$ cat config.mk
export PLATFORM = ihp-sg13g2
export DESIGN_NAME = csi2_raw10_unpacker
export DESIGN_NICKNAME = d
export VERILOG_FILES = /design/src/rtl/csi2_raw10_unpacker.sv
export SDC_FILE = /design/constraint.sdc
export NUM_CORES = 1
export LEC_CHECK = 0
export ABC_AREA = 1
export CAP_MARGIN = 25
export CORE_ASPECT_RATIO = 1.4
export CORE_MARGIN = 20
export CORE_UTILIZATION = 45
export CTS_BUF_LIST = sg13g2_buf_16
export DETAILED_ROUTE_END_ITERATION = 6
export DONT_BUFFER_PORTS = 1
export PLACE_DENSITY_LB_ADDON = 0.1
export SLEW_MARGIN = 25
export SYNTH_ARGS = -nofsm -noshare
export SYNTH_HDL_FRONTEND = slang
export SYNTH_SLANG_ARGS = --single-unit
export TNS_END_PERCENT = 100
$ cat constraint.sdc
create_clock -name clock_in -period 4.24 [get_ports clock_in]
set_input_delay 0.424 -clock clock_in [delete_from_list [all_inputs] [get_ports clock_in]]
set_output_delay 0.424 -clock clock_in [all_outputs]
set_load 0.05 [all_outputs]
$ cat src/rtl/csi2_raw10_unpacker.sv
// csi2_raw10_unpacker: unpacks CSI-2 RAW10 long-packet payload (5 bytes -> 4 pixels)
// Ports: clock_in, reset_in (synchronous, active-high);
//   header_valid_in, data_type_in, word_count_in : decoded packet header strobe and fields
//   payload_valid_in, payload_in                 : payload byte stream, no backpressure
//   frame_valid_out, line_valid_out              : frame / line active
//   pixel_valid_out, pixel_data_out              : 10-bit pixel stream
//   line_count_out                               : lines completed in the current frame
//   error_out                                    : one-cycle protocol error pulse
// Build option: define RAW8_SUPPORT_EN to accept DT 0x2A lines as RAW8 (one pixel per byte).
module csi2_raw10_unpacker #(
  parameter int LINE_COUNT_WIDTH = 16
) (
  input  logic                        clock_in,
  input  logic                        reset_in,
  input  logic                        header_valid_in,
  input  logic [5:0]                  data_type_in,
  input  logic [15:0]                 word_count_in,
  input  logic                        payload_valid_in,
  input  logic [7:0]                  payload_in,
  output logic                        frame_valid_out,
  output logic                        line_valid_out,
  output logic                        pixel_valid_out,
  output logic [9:0]                  pixel_data_out,
  output logic [LINE_COUNT_WIDTH-1:0] line_count_out,
  output logic                        error_out
);
  localparam logic [1:0] IDLE  = 2'd0;
  localparam logic [1:0] FRAME = 2'd1;
  localparam logic [1:0] LINE  = 2'd2;
  localparam logic [5:0] DT_FS    = 6'h00;
  localparam logic [5:0] DT_FE    = 6'h01;
  localparam logic [5:0] DT_RAW8  = 6'h2A;
  localparam logic [5:0] DT_RAW10 = 6'h2B;

  logic [1:0]  state, state_n;
  logic [15:0] rem;
  logic [2:0]  grp_cnt;
  logic [7:0]  grp [4];
  logic [29:0] hold;
  logic [1:0]  pend;
  logic        raw8;
  logic        raw8_hdr, fs_hdr, fe_hdr, long_hdr;
  logic        acc, last, done, raw8_pix, line_start, err_n, pv_n, lv_n, fv_n;
  logic [9:0]  pix_n;

`ifdef RAW8_SUPPORT_EN
  assign raw8_hdr = data_type_in == DT_RAW8;
`else
  assign raw8_hdr = 1'b0;
`endif
  assign fs_hdr   = data_type_in == DT_FS;
  assign fe_hdr   = data_type_in == DT_FE;
  assign long_hdr = data_type_in == DT_RAW10 || raw8_hdr;

  // a header in the same cycle as a byte wins; the byte is dropped
  assign acc      = payload_valid_in && !header_valid_in && state == LINE;
  assign last     = acc && rem == 16'd1;
  assign done     = acc && !raw8 && grp_cnt == 3'd4;
  assign raw8_pix = acc && raw8;

  always_comb begin
    state_n    = state;
    err_n      = 1'b0;
    line_start = 1'b0;
    if (header_valid_in) begin
      // a header inside a line aborts it, then is handled as if seen in FRAME
      err_n = payload_valid_in || state == LINE || !(fs_hdr || fe_hdr || long_hdr) ||
              (fs_hdr && state != IDLE) || (long_hdr && state == IDLE);
      if (fs_hdr) state_n = FRAME;
      else if (fe_hdr) state_n = IDLE;
      else if (long_hdr && state != IDLE) begin
        line_start = word_count_in != 16'd0;
        state_n    = line_start ? LINE : FRAME;
      end else if (state == LINE) state_n = FRAME;
    end else if (payload_valid_in) begin
      // stray byte outside a line, or the line ends with a partial RAW10 group
      err_n   = state != LINE || (last && !raw8 && grp_cnt != 3'd4);
      state_n = last ? FRAME : state;
    end
  end

  // group completion and RAW8 bytes never coincide with an undrained holding register
  assign pv_n  = done || raw8_pix || pend != 2'd0;
  assign pix_n = done ? {grp[0], payload_in[1:0]} :
                 raw8_pix ? {payload_in, 2'b00} : hold[9:0];
  // line/frame stay up until pixels already captured have drained
  assign lv_n  = state_n == LINE || (line_valid_out && pv_n);
  assign fv_n  = state_n != IDLE || (frame_valid_out && pv_n);

  always_ff @(posedge clock_in) begin
    if (reset_in) begin
      state           <= IDLE;
      rem             <= '0;
      grp_cnt         <= '0;
      for (int i = 0; i < 4; i++) grp[i] <= '0;
      hold            <= '0;
      pend            <= '0;
      raw8            <= 1'b0;
      frame_valid_out <= 1'b0;
      line_valid_out  <= 1'b0;
      pixel_valid_out <= 1'b0;
      pixel_data_out  <= '0;
      line_count_out  <= '0;
      error_out       <= 1'b0;
    end else begin
      state           <= state_n;
      error_out       <= err_n;
      frame_valid_out <= fv_n;
      line_valid_out  <= lv_n;
      pixel_valid_out <= pv_n;
      if (pv_n) pixel_data_out <= pix_n;
      if (line_start) begin
        rem  <= word_count_in;
        raw8 <= raw8_hdr;
      end else if (acc) rem <= rem - 16'd1;
      if (header_valid_in) grp_cnt <= '0;
      else if (acc) begin
        if (!done) grp[grp_cnt[1:0]] <= payload_in;
        grp_cnt <= (done || last) ? 3'd0 : grp_cnt + 3'd1;
      end
      // pixels 1..3 wait in hold while pixel 0 goes straight to the output
      if (done) begin
        hold <= {grp[3], payload_in[7:6], grp[2], payload_in[5:4], grp[1], payload_in[3:2]};
        pend <= 2'd3;
      end else if (pend != 2'd0) begin
        hold <= {10'd0, hold[29:10]};
        pend <= pend - 2'd1;
      end
      if (header_valid_in && fs_hdr) line_count_out <= '0;
      else if (line_valid_out && !lv_n) line_count_out <= line_count_out + 1'b1;
    end
  end
endmodule

== Yosys cells after proc, flatten, opt, wreduce, memory -nomap -nowiden ==
Memory sizes are Yosys's and may differ from the RTL's.
Index checks and enable logic that the tools add are counted.

* Register bits: 83
* Memory bits (writable): 32
* Input port bits: 34
* Output and inout port bits: 30
* Word-level logic and storage cells: 93
* Memories: 1

* Add/subtract/negate cells: 4
* Equality and inequality tests: 8
* Multiplexer cells: 32
* Reduce and logical (&&, ||, !) cells: 37

{| class="wikitable"
|+ Memory list
! name !! words !! bits a word !! read ports !! clocked after memory_dff !! wr ports !! line !! RTL
|-
| grp || 4 || 8 || 4 || 0 || 4 || 38 || <nowiki>logic [7:0] grp [4];</nowiki>
|}

{| class="wikitable"
|+ Operators with widths
! operator !! number
|-
| 30-bit 2-to-1 mux || 2
|-
| 16-bit 2-to-1 mux || 2
|-
| 2-bit 2-to-1 mux || 11
|-
| 16-bit by 1-bit adder with 16-bit output, second input constant || 1
|-
| 16-bit by 1-bit equality test with 1-bit output, second input constant || 1
|-
| 16-bit nonzero test || 1
|-
| 16-bit by 1-bit subtractor with 16-bit output, second input constant || 1
|-
| 1-bit 2-to-1 mux || 14
|-
| 1-bit logical AND || 12
|-
| 1-bit logical OR || 11
|-
| 10-bit 2-to-1 mux || 1
|-
| 2-bit nonzero test || 5
|-
| 8-bit 2-to-1 mux || 1
|-
| 8-bit OR reduction || 1
|-
| 6-bit by 1-bit equality test with 1-bit output, second input constant || 1
|-
| 6-bit equality test, second input constant || 1
|-
| 6-bit logical NOT || 1
|-
| 2-bit equality test, second input constant || 2
|-
| 2-bit OR reduction || 2
|-
| 3-bit by 1-bit adder with 3-bit output, second input constant || 1
|-
| 3-bit equality test, second input constant || 1
|-
| 1-bit logical NOT || 3
|-
| 3-bit 2-to-1 mux || 1
|-
| 3-bit != test, second input constant || 1
|-
| other kinds (3) || 3
|}

== Longest topological paths before layout ==
Gate-level depths: netlist (run 1).

* Depth after elaboration: 11
* Depth in mapped cells: 16
* Mapped depth without buffers: 15

== Least setup slack after synthesis (run 1) ==
OpenSTA, ideal clock, no wires.

* Path kind: input to register
* Start: input port payload_valid_in
* End: register line_count_out[10]
* Data arrival time: 1.441 ns
* Data required time: 4.108 ns
* Setup slack: 2.667 ns
* Stages: 16
* Buffers on the path: 3
* Cells stage by stage: inv_1 -> nor2_1 -> nand2_2 -> buf_8 -> nor2_2 -> nand3_1 -> nand2_2 -> nand2_2 -> nand2_2 -> nand2_2 -> nand2_2 -> nand3_1 -> buf_2 -> buf_4 -> nand2_1 -> a21oi_2

* Word-level cells in the longest chain between the ends: 10
* Elaborated cells on any way between the ends: 13
* Those cells by class: eq/ne (1); mux (3); reduce/logical (9)

{| class="wikitable"
|+ Ends and longest elaborated chain
! element !! line !! RTL
|-
| start, declared || 18 || <nowiki>input logic payload_valid_in,</nowiki>
|-
| 1-bit logical AND (2 in series) || 56 || <nowiki>assign acc = payload_valid_in && !header_valid_in && state == LINE;</nowiki>
|-
| 1-bit logical AND || 57 || <nowiki>assign last = acc && rem == 16'd1;</nowiki>
|-
| 2-bit 2-to-1 mux || 78 || <nowiki>state_n = last ? FRAME : state;</nowiki>
|-
| 2-bit 2-to-1 mux || 75 || <nowiki>end else if (payload_valid_in) begin</nowiki>
|-
| 2-bit 2-to-1 mux || 65 || <nowiki>if (header_valid_in) begin</nowiki>
|-
| 2-bit equality test || 87 || <nowiki>assign lv_n = state_n == LINE || (line_valid_out && pv_n);</nowiki>
|-
| 1-bit logical OR (*) || 87 ||
|-
| 1-bit logical NOT (*) || 130 || <nowiki>else if (line_valid_out && !lv_n) line_count_out <= line_count_out + 1'b1;</nowiki>
|-
| 1-bit logical AND (*) || 130 ||
|-
| end signal, assigned || 130 ||
|-
| end, declared || 24 || <nowiki>output logic [LINE_COUNT_WIDTH-1:0] line_count_out,</nowiki>
|}

Mark *: on every way between the ends. The rest lies on a longest branch, timed or not.
A chain may end at the register's enable or synchronous reset.

== Worst setup path after layout (run 1) ==
* Start: register state[1]
* End: register line_count_out[2]

* Word-level cells in the longest chain between the ends: 10
* Elaborated cells on any way between the ends: 19
* Those cells by class: eq/ne (2); mux (7); reduce/logical (10)

{| class="wikitable"
|+ Ends and longest elaborated chain
! element !! line !! RTL
|-
| start, declared || 35 || <nowiki>logic [1:0] state, state_n;</nowiki>
|-
| start signal, assigned || 106 || <nowiki>state <= state_n;</nowiki>
|-
| 2-bit equality test or 2-bit nonzero test (tied branches) || 56, 74, 71 ||
|-
| 2-bit 2-to-1 mux (tied with other cells) || 74 || <nowiki>end else if (state == LINE) state_n = FRAME;</nowiki>
|-
| 2-bit 2-to-1 mux or 1-bit logical AND (tied branches) || 71, 57 ||
|-
| 2-bit 2-to-1 mux (on tied branches) || 70, 78 ||
|-
| 2-bit 2-to-1 mux (on tied branches) || 69, 75 ||
|-
| 2-bit 2-to-1 mux || 65 ||
|-
| 2-bit equality test || 87 ||
|-
| 1-bit logical OR (*) || 87 ||
|-
| 1-bit logical NOT (*) || 130 ||
|-
| 1-bit logical AND (*) || 130 ||
|}

Marks and branches as above.

==> results.tsv, run 1 <==
metric	value	unit
outcome	finished, violations left	
failed_checks	max-fanout violations	
internal_power	3.157	mW
relSlewSlack	85.34	%
fin_worst_skew	0.003299	ns
synthTopCellsByArea	dfrbpq_1 53%, a21oi_1 7.6%, nand2_1 6.5%	
clkTransAtPathRegs	0.02	ns
pin_count	64	
drv_slew	0	
die_area	37540	sq um
crit_required	4.38	ns
hp-class	in2reg	
dr_total_vias	4888	
fin_ws	2.306	ns
drive_above_1_share	11.26	%
power.switching	0.5647	mW
start_util	46.10	%
worstSetupStartpointType	flop	
clk_latency	0.28	ns
fin_crit	1.934	ns
ys_ff_latch	115	
hold_viol	0	
comb_power_share	0.9	%
r2r_cells	14	
end_kind	flop	
r2r_start	state[1]	
p_per_area	271.4	nW/um^2
final_cell_mix	115 x dfrbpq_1, 115 x tiehi, 94 x nand2_1, 88 x a21oi_1, 78 x nor2_1	
drv_cap	0	
hold_buffers	0	
critPathKind	reg2reg	
drt_pass1_iterations	4	
wl_per_cell	23.57	um
ant_nets	0	
cts_tree	done	
row_count	47	
cp.arrival	2.07	ns
drcViolationCount	0	
timing.reg2reg.setup_slack	2.31	ns
synthCells	685	
fmax	517.0	MHz
regToRegEndpoint	line_count_out[2]	
switching_share	15.17	%
p_leak	666.7	nW
nets	893	
clkPwrFrac	59.5	%
yosysWarnings	1	
cts_resized	0	
irDropWorstVdd	3.774	mV
p_seq_share	39.6	%
synth.largest_area_cell	dfrbpq_1	
taps	0	
die_h	221.4	um
rsz0062_at_grt	no	
finalWeightedCongestion	0.5060	
diodes	0	
cts.sinks	115	
clock-root-buffer	buf_16	
place_area	11420	sq um
holdWs	0.2051	ns
syn_area	10570	sq um
synth.distinct_cells	30	
grt_pass1_vias	5026	
design.core.area	22940	sq um
cts_made_buffers	49	
dp_hpwl	15670	um
grt_pass1_wl	32540	um
wirelength	20510	um
port_buffers	0	
fin_crit_sh	45.62	%
pre_cts_slack	2.146	ns
htreeDepth	5	
overflow	0	
setup_viol	0	
track_usage	7.680	%
syn_avg_cell_area	15.44	sq um
viasPerCell	5.618	
antenna_found_initial	0	
drv_fanout	1	
max_slew.worst_pin.slew	0.3676	ns
cts_setup_buffers	0	
cp-endpoint	line_count_out[2]	
tns	0	ns
clockBufferDepth	3	
fin_area	13720	sq um
crit_start	state[1]	
synthFlopType	dfrbpq_1	
cp_max_fo	8	
yosysSeqAreaShare	53.28	%
chipWidth	169.6	um
synth_top_area_share	53.28	%
drt_iter0_markers	229	
grt_max_degree	36	
syn2layout_area_growth	29.70	%
==> sequential cells by signal, indices dropped and copies added (netlist names) <==
signal	flops
pixel_valid_out	1
grp	32
line_valid_out	1
grp_cnt	3
pend	2
line_count_out	16
frame_valid_out	1
pixel_data_out	10
rem	16
hold	30
state	2
error_out	1
==> Yosys cell counts, types with 10 or more instances <==
cell,instances
a21oi_2,11
a21oi_1,88
buf_1,26
o21ai_1,74
nand2_2,22
xnor2_1,10
nor2_1,78
nor3_1,14
nor2b_1,27
dfrbpq_1,115
inv_1,53
nand3_1,16
a22oi_1,13
nand2_1,94
==> cell families after synthesis <==
group	share of synthesized area (%)
DFF	53.28
other	0.06864
and+or+nand+nor	21.72
buffers and inverters	5.491
xor gates and xnor gates	1.785
AOI/OAI and AO/OA	17.65
==> area by class of cell <==
| cell class | count | area (sq um) |
|---|---|---|
| repair buffers | 41 | 297.6 |
| inverters | 55 | 303.0 |
| tie cells | 115 | 834.6 |
| flip-flops and latches | 115 | 5634 |
| fillers | 1224 | 9224 |
| multi-input cells | 482 | 4353 |
| clock inverters | 13 | 70.76 |
| clock buffers | 49 | 2223 |
==> worst max-delay path, cell delays in order, from the launching register on <==
cell      delay (ns)
dfrbpq_1        0.20
nor2b_2         0.15
nand2_2         0.12
inv_2           0.06
buf_1           0.17
nand3_1         0.14
a21oi_1         0.09
nor2_1          0.08
nand2_2         0.06
nand2_2         0.05
nor2b_2         0.13
buf_1           0.18
buf_1           0.20
nand2_1         0.08
a21oi_1         0.08
==> per-stage QoR <==
step / util, % / cells / power, mW
after CTS: 59.79 / 870 / 3.736
final: 59.79 / 870 / 3.722
after floorplan: - / 799 / 1.511
after global placement: 49.79 / 808 / 1.516
after detailed placement: 49.79 / 808 / 1.516
after global routing: 59.79 / 870 / 3.802
==> routing by layer <==
layer | vias up | GRT usage [%] | wire [um]
Metal4 | 0 | 0.09817 | 418
Metal1 | 2611 | - | -
Metal3 | 82 | 11.15 | 8363
Metal2 | 2195 | 20.64 | 11730
Metal5 | - | 0 | 0
==> worst min-delay path by stage <==
stage	startpoint	endpoint	cells past startpoint
global route	reset_in	hold[26]	1
global placement	grp[2][4]	grp[2][4]	2
floorplan	pend[0]	pend[0]	1
finish	reset_in	frame_valid_out	1
detailed placement	grp[2][4]	grp[2][4]	2
CTS	reset_in	error_out	1
==> power groups by stage <==
| stage | registers, mW | clock network [mW] | logic, mW |
|---|---|---|---|
| 2_1_floorplan | 1.48 | 0 | 0.0269 |
| 3_3_place_gp | 1.48 | 0 | 0.0316 |
| 3_5_place_dp | 1.48 | 0 | 0.0316 |
| 4_1_cts | 1.47 | 2.23 | 0.0318 |
| 5_1_grt | 1.47 | 2.29 | 0.0392 |
| 6_report | 1.47 | 2.21 | 0.0334 |
Power figures use the tool's default switching activity.
==> run 2, diff against run 1 <==
- clock period: 4.24 -> 1.64 ns (I/O delays scaled with it)
==> run 2 against run 1 <==
The run still ends with max-fanout violations unresolved. Non-clock buffer count is 39 higher. Routed wire length grew 4.9%. Design area increased by 2.9%. Global-route usage is 0.28 points higher. Hold slack got worse by 0.18 ns. Clock-buffer cell count did not move. Via count rose by 4.6%. Worst setup slack got worse by 2.2 ns. First-iteration DRC count grew 10%. Fmax increased by 29%. Register-to-register slack got worse by 2.2 ns. Flip-flop and latch count is the same.
==> results.tsv, run 2 (synthesized netlist as in run 1, its figures left out) <==
metric	value	unit	change
die_area	37540	sq um	unchanged
cts_tree	done		
clockBufferDepth	3		unchanged
max_slew.worst_pin.slew	0.3299	ns	-0.03763 ns
p_per_area	685.2	nW/um^2	+150%
top_regs	grp x32, hold x30		
dr_total_vias	5114		+4.6%
die_h	221.4	um	unchanged
grt_max_degree	29		-19%
fin_crit	1.503	ns	-0.4312 ns
port_buffers	0		unchanged
hold_path_end	grp[1][6]		
final_cell_mix	115 x dfrbpq_1, 115 x tiehi, 94 x nand2_1, 88 x a21oi_1, 78 x nor2_1		
fin_crit_sh	91.65	%	+46 points
p_leak	653.8	nW	-1.9%
diodes	0		unchanged
overflow	0		unchanged
fin_ws	0.1370	ns	-2.169 ns
holdWs	0.02526	ns	-0.1798 ns
holdPathStages	2		+1
setup_viol	0		unchanged
pin_count	64		unchanged
drcViolationCount	0		unchanged
wl_per_cell	23.67	um	+0.43%
outcome	finished, violations left		
clk_latency	0.29	ns	about the same
failed_checks	max-fanout violations		
clock-root-buffer	buf_16		
wirelength	21520	um	+4.9%
antenna_found_initial	0		unchanged
nets	932		+4.4%
clkTransAtPathRegs	0.02	ns	about the same
fmax	665.3	MHz	+29%
fin_area	14110	sq um	+2.9%
drt_pass1_iterations	4		unchanged
viasPerCell	5.626		+0.13%
finalWeightedCongestion	0.5143		+1.6%
hp-class	in2reg		
regToRegEndpoint	line_count_out[6]		
taps	0		unchanged
track_usage	7.964	%	+0.28 points
drive_above_1_share	11.44	%	+0.18 points
crit_required	1.80	ns	-2.58 ns
rsz0062_at_grt	no		
worstSetupStartpointType	flop		
worstHoldStart	payload_in[6]		
design.core.area	22940	sq um	unchanged
critPathKind	reg2reg		
fillers	1168		-4.6%
drv_fanout	1		unchanged
hold_viol	0		unchanged
regMostFlops	grp		
dp_hpwl	16010	um	+2.2%
cts_made_buffers	49		unchanged
drt_iter0_markers	253		+10%
largest_reg_flops	32		unchanged
r2r_cells	14		unchanged
ant_nets	0		unchanged
fin_worst_skew	0.01149	ns	+0.008192 ns
fin_util	61.53	%	+1.7 points
timing.reg2reg.setup_slack	0.14	ns	-2.17 ns
chipWidth	169.6	um	unchanged
cts.sinks	115		unchanged
pre_cts_slack	0.1348	ns	-2.011 ns
tns	0	ns	unchanged
relSlewSlack	86.84	%	+1.5 points
grt_pass1_wl	33530	um	+3.0%
syn2layout_area_growth	33.48	%	
start_util	46.10	%	unchanged
drv_slew	0		unchanged
drv_cap	0		unchanged
irDropWorstVdd	10.43	mV	+180%
place_area	11590	sq um	+1.5%
end_kind	flop		
cp.arrival	1.66	ns	-0.41 ns
grt_pass1_vias	5108		+1.6%
htreeDepth	5		unchanged
cp_max_fo	6		-2
r2r_start	state[1]		
row_count	47		unchanged
[run 2: final cells by class]
cell class	count	area (sq um)	share of cell area, %
Inverter	55	303.0	2.147
Multi-Input combinational cell	482	4353	30.84
Sequential cell	115	5634	39.92
Clock inverter	13	70.76	0.5014
Timing Repair Buffer	80	696.7	4.936
Clock buffer	49	2223	15.75
Tie cell	115	834.6	5.913
[run 2: where the power goes]
part	switching [mW]	total (mW)	internal, mW
combinational	0.0848	0.114	0.0290
sequential	0.00355	3.81	3.81
clock	1.40	5.75	4.34
[run 2: per-layer routing]
layer   vias up  wire [um]  track usage [%]  share of wire (%)
Metal2     2318      12270            21.92                 57
Metal4        0        591           0.1841                2.7
Metal5        -          0                0                  0
Metal1     2690          -                -                  -
Metal3      106       8663            11.11                 40
[run 2: worst max-delay path, cell delays in order, from the launching register on]
cell	delay, ns
dfrbpq_1	0.20
nor2b_2	0.14
nand2_2	0.12
nor2_2	0.07
nand3_1	0.11
nand2_2	0.05
nand2_2	0.05
nand2_2	0.04
nand2_2	0.05
nand2_2	0.05
nand2_2	0.05
nor2b_2	0.13
buf_2	0.17
a21oi_1	0.08
nor2_1	0.06
[run 2: worst max-delay path by stage]
stage	slack, ns	start	to	depth (start not counted)
after floorplan	0.11	line_count_out[0]	line_count_out[14]	9
after global placement	0.17	word_count_in[14]	rem[11]	11
after detailed placement	0.13	state[1]	line_count_out[6]	14
after CTS	0.08	state[1]	line_count_out[6]	14
after global routing	0.001	rem[12]	line_count_out[6]	14
final	0.14	state[1]	line_count_out[6]	14
[run 2: metrics by stage]
| step | cells | total power, mW |
|---|---|---|
| after floorplan | 799 | 3.906 |
| after global placement | 829 | 3.918 |
| after detailed placement | 829 | 3.919 |
| after CTS | 901 | 9.700 |
| after global routing | 909 | 9.884 |
| final | 909 | 9.671 |
[run 2: timing repair]
item	in CTS	in global routing
setup buffers	0	3
hold buffers	10	1
hold endpoints to repair	30	1
gates resized for setup	0	0
endpoints found under the setup margin	0	14
==> run 3, diff against run 2 <==
- clock period: 1.64 -> 1.45 ns (I/O delays scaled with it)
==> run 3 against run 2 <==
The flow still finishes with violations (max-fanout violations). Die area unchanged. Via count increased by 1.2%. Design area up 3.4%. Sequential power grew 13%. Critical path depth unchanged. First-iteration DRC count decreased by 25%. Hold slack got worse by 0.0041 ns. Flip-flop and latch count did not move. Core utilization rose by 2.1 points. Fmax increased by 6.7%. Highest routed layer unchanged.
==> results.tsv, run 3 (synthesized netlist as in run 1, its figures left out) <==
metric	value	unit	change
timing.reg2reg.setup_slack	0.04	ns	-0.10 ns
clk_latency	0.29	ns	about the same
syn2layout_area_growth	38.08	%	
ant_nets	0		unchanged
worstSetupStartpointType	flop		
chipWidth	169.6	um	unchanged
fin_ws	0.04147	ns	-0.09551 ns
failed_checks	max-fanout violations		
final_common_cell	tiehi		
cts_made_buffers	49		unchanged
power.switching	1.657	mW	+11%
row_count	47		unchanged
top_regs	grp x32, hold x30		
pin_count	64		unchanged
switching_share	15.19	%	-0.25 points
comb_power_share	1.2	%	about the same
wirelength	22020	um	+2.3%
nets	969		+4.0%
antenna_found_initial	0		unchanged
wl_per_cell	23.28	um	-1.7%
final_cell_mix	115 x tiehi, 104 x dfrbpq_1, 90 x nand2_1, 86 x a21oi_1, 82 x buf_1		
crit_start	state[1]		
diodes	0		unchanged
drive_above_1_share	15.75	%	+4.3 points
clockBufferDepth	3		unchanged
largest_reg_flops	32		unchanged
max_slew.worst_pin.slew	0.3607	ns	+0.03080 ns
r2r_start	state[1]		
clkTransAtPathRegs	0.02	ns	about the same
outcome	finished, violations left		
clock-root-buffer	buf_16		
cp-endpoint	line_count_out[0]		
p_per_area	747.4	nW/um^2	+9.1%
multi_input_area	4425	sq um	+1.7%
fin_area	14600	sq um	+3.4%
overflow	0		unchanged
cts_tree	done		
fillers	1150		-1.5%
fmax	710.0	MHz	+6.7%
htreeDepth	5		unchanged
hp-class	in2reg		
end_kind	flop		
dr_total_vias	5173		+1.2%
p_total	10.91	mW	+13%
regArea	5654	sq um	+0.35%
p_seq_share	39.5	%	about the same
crit_required	1.61	ns	-0.19 ns
fin_crit	1.409	ns	-0.09449 ns
clkPwrFrac	59.2	%	-0.2 points
fin_worst_skew	0.01974	ns	+0.008248 ns
grt_pass1_vias	5342		+4.6%
grt_max_degree	29		unchanged
drcViolationCount	0		unchanged
design.core.area	22940	sq um	unchanged
port_buffers	0		unchanged
pre_cts_slack	-0.05033	ns	-0.1851 ns
hold_viol	0		unchanged
irDropWorstVdd	29.65	mV	+180%
drt_pass1_iterations	4		unchanged
die_h	221.4	um	unchanged
taps	0		unchanged
internal_power	9.254	mW	+13%
finalWeightedCongestion	0.5060		-1.6%
viasPerCell	5.468		-2.8%
track_usage	8.068	%	+0.10 points
drv_slew	0		unchanged
tns	0	ns	unchanged
place_area	11730	sq um	+1.2%
grt_pass1_wl	34370	um	+2.5%
drt_iter0_markers	190		-25%
relSlewSlack	85.61	%	-1.2 points
cp.arrival	1.57	ns	-0.09 ns
critPathKind	reg2reg		
fin_util	63.65	%	+2.1 points
cts.sinks	115		unchanged
fin_crit_sh	97.14	%	+5.5 points
r2r_cells	14		unchanged
regMostFlops	grp		
p_leak	630.6	nW	-3.5%
cp_max_fo	4		-2
drv_fanout	1		unchanged
setup_viol	0		unchanged
drv_cap	0		unchanged
regToRegEndpoint	line_count_out[0]		
rsz0062_at_grt	yes		
start_util	46.10	%	unchanged
dp_hpwl	16040	um	+0.20%
die_area	37540	sq um	unchanged
run 3: cell count changes in the layout (fill, tap and decap cells not counted), sizes merged:
| cell | change |
|---|---|
| dlygate4sd3 | +2 |
| buf | +35 |
run 3: critical path, stage by stage (launching register included):
cell	delay [ns]
dfrbpq_2	0.19
nor2b_2	0.14
nand2_2	0.09
nor2_2	0.06
nand3_1	0.13
nand2_2	0.06
nand2_2	0.05
nand2_2	0.04
nand2_2	0.06
nand2_2	0.05
nand2_2	0.05
nor2b_2	0.14
buf_8	0.12
nor2_2	0.03
nor3_2	0.09
run 3: timing repair:
| item | CTS | global route |
|---|---|---|
| setup buffers | 2 | 22 |
| hold buffers | 10 | 3 |
| setup endpoints to repair | 20 | 71 |
| pin swaps | 2 | 15 |
| endpoints found under the hold margin | 28 | 3 |
| resized for setup | 3 | 36 |
run 3: metal layers:
metal / wire [um] / share of wire, % / up-vias / GRT usage [%]
Metal1: - / - / 2759 / -
Metal2: 12510 / 57 / 2304 / 21.54
Metal3: 8755 / 40 / 110 / 11.63
Metal4: 755 / 3.4 / 0 / 0.3559
Metal5: 0 / 0 / - / 0
run 3: worst min path at each step:
stage                      startpoint         to  slack [ns]  cells after the start
CTS                 word_count_in[14]    rem[14]       0.002                      2
global route            payload_in[6]  grp[2][6]      0.0008                      2
detailed placement           reset_in   hold[26]        0.22                      1
floorplan            payload_valid_in  error_out        0.26                      2
global placement             reset_in    rem[14]        0.23                      1
finish                  payload_in[6]  grp[2][6]        0.02                      2
run 3: final cells by class:
type,count,area share (%)
Clock buffer,49,15.22
Inverter,55,2.088
Tie cell,115,5.716
Timing Repair Buffer,117,7.456
Sequential cell,115,38.72
Multi-Input combinational cell,482,30.31
Clock inverter,13,0.4847
run 3: power groups by stage:
stage               clock network [mW]  logic [mW]  registers, mW
floorplan                            0      0.0785           4.34
global placement                     0      0.0951           4.34
detailed placement                   0      0.0960           4.34
CTS                               6.52       0.122           4.31
global route                      6.71       0.153           4.31
finish                            6.46       0.135           4.31
run 3: through the flow:
step                      instances  hold slack, ns
final                           946         0.02112
after global routing            946       0.0008498
after CTS                       917        0.002302
after detailed placement        843          0.2248
after global placement          843          0.2305
after floorplan                 799          0.2595
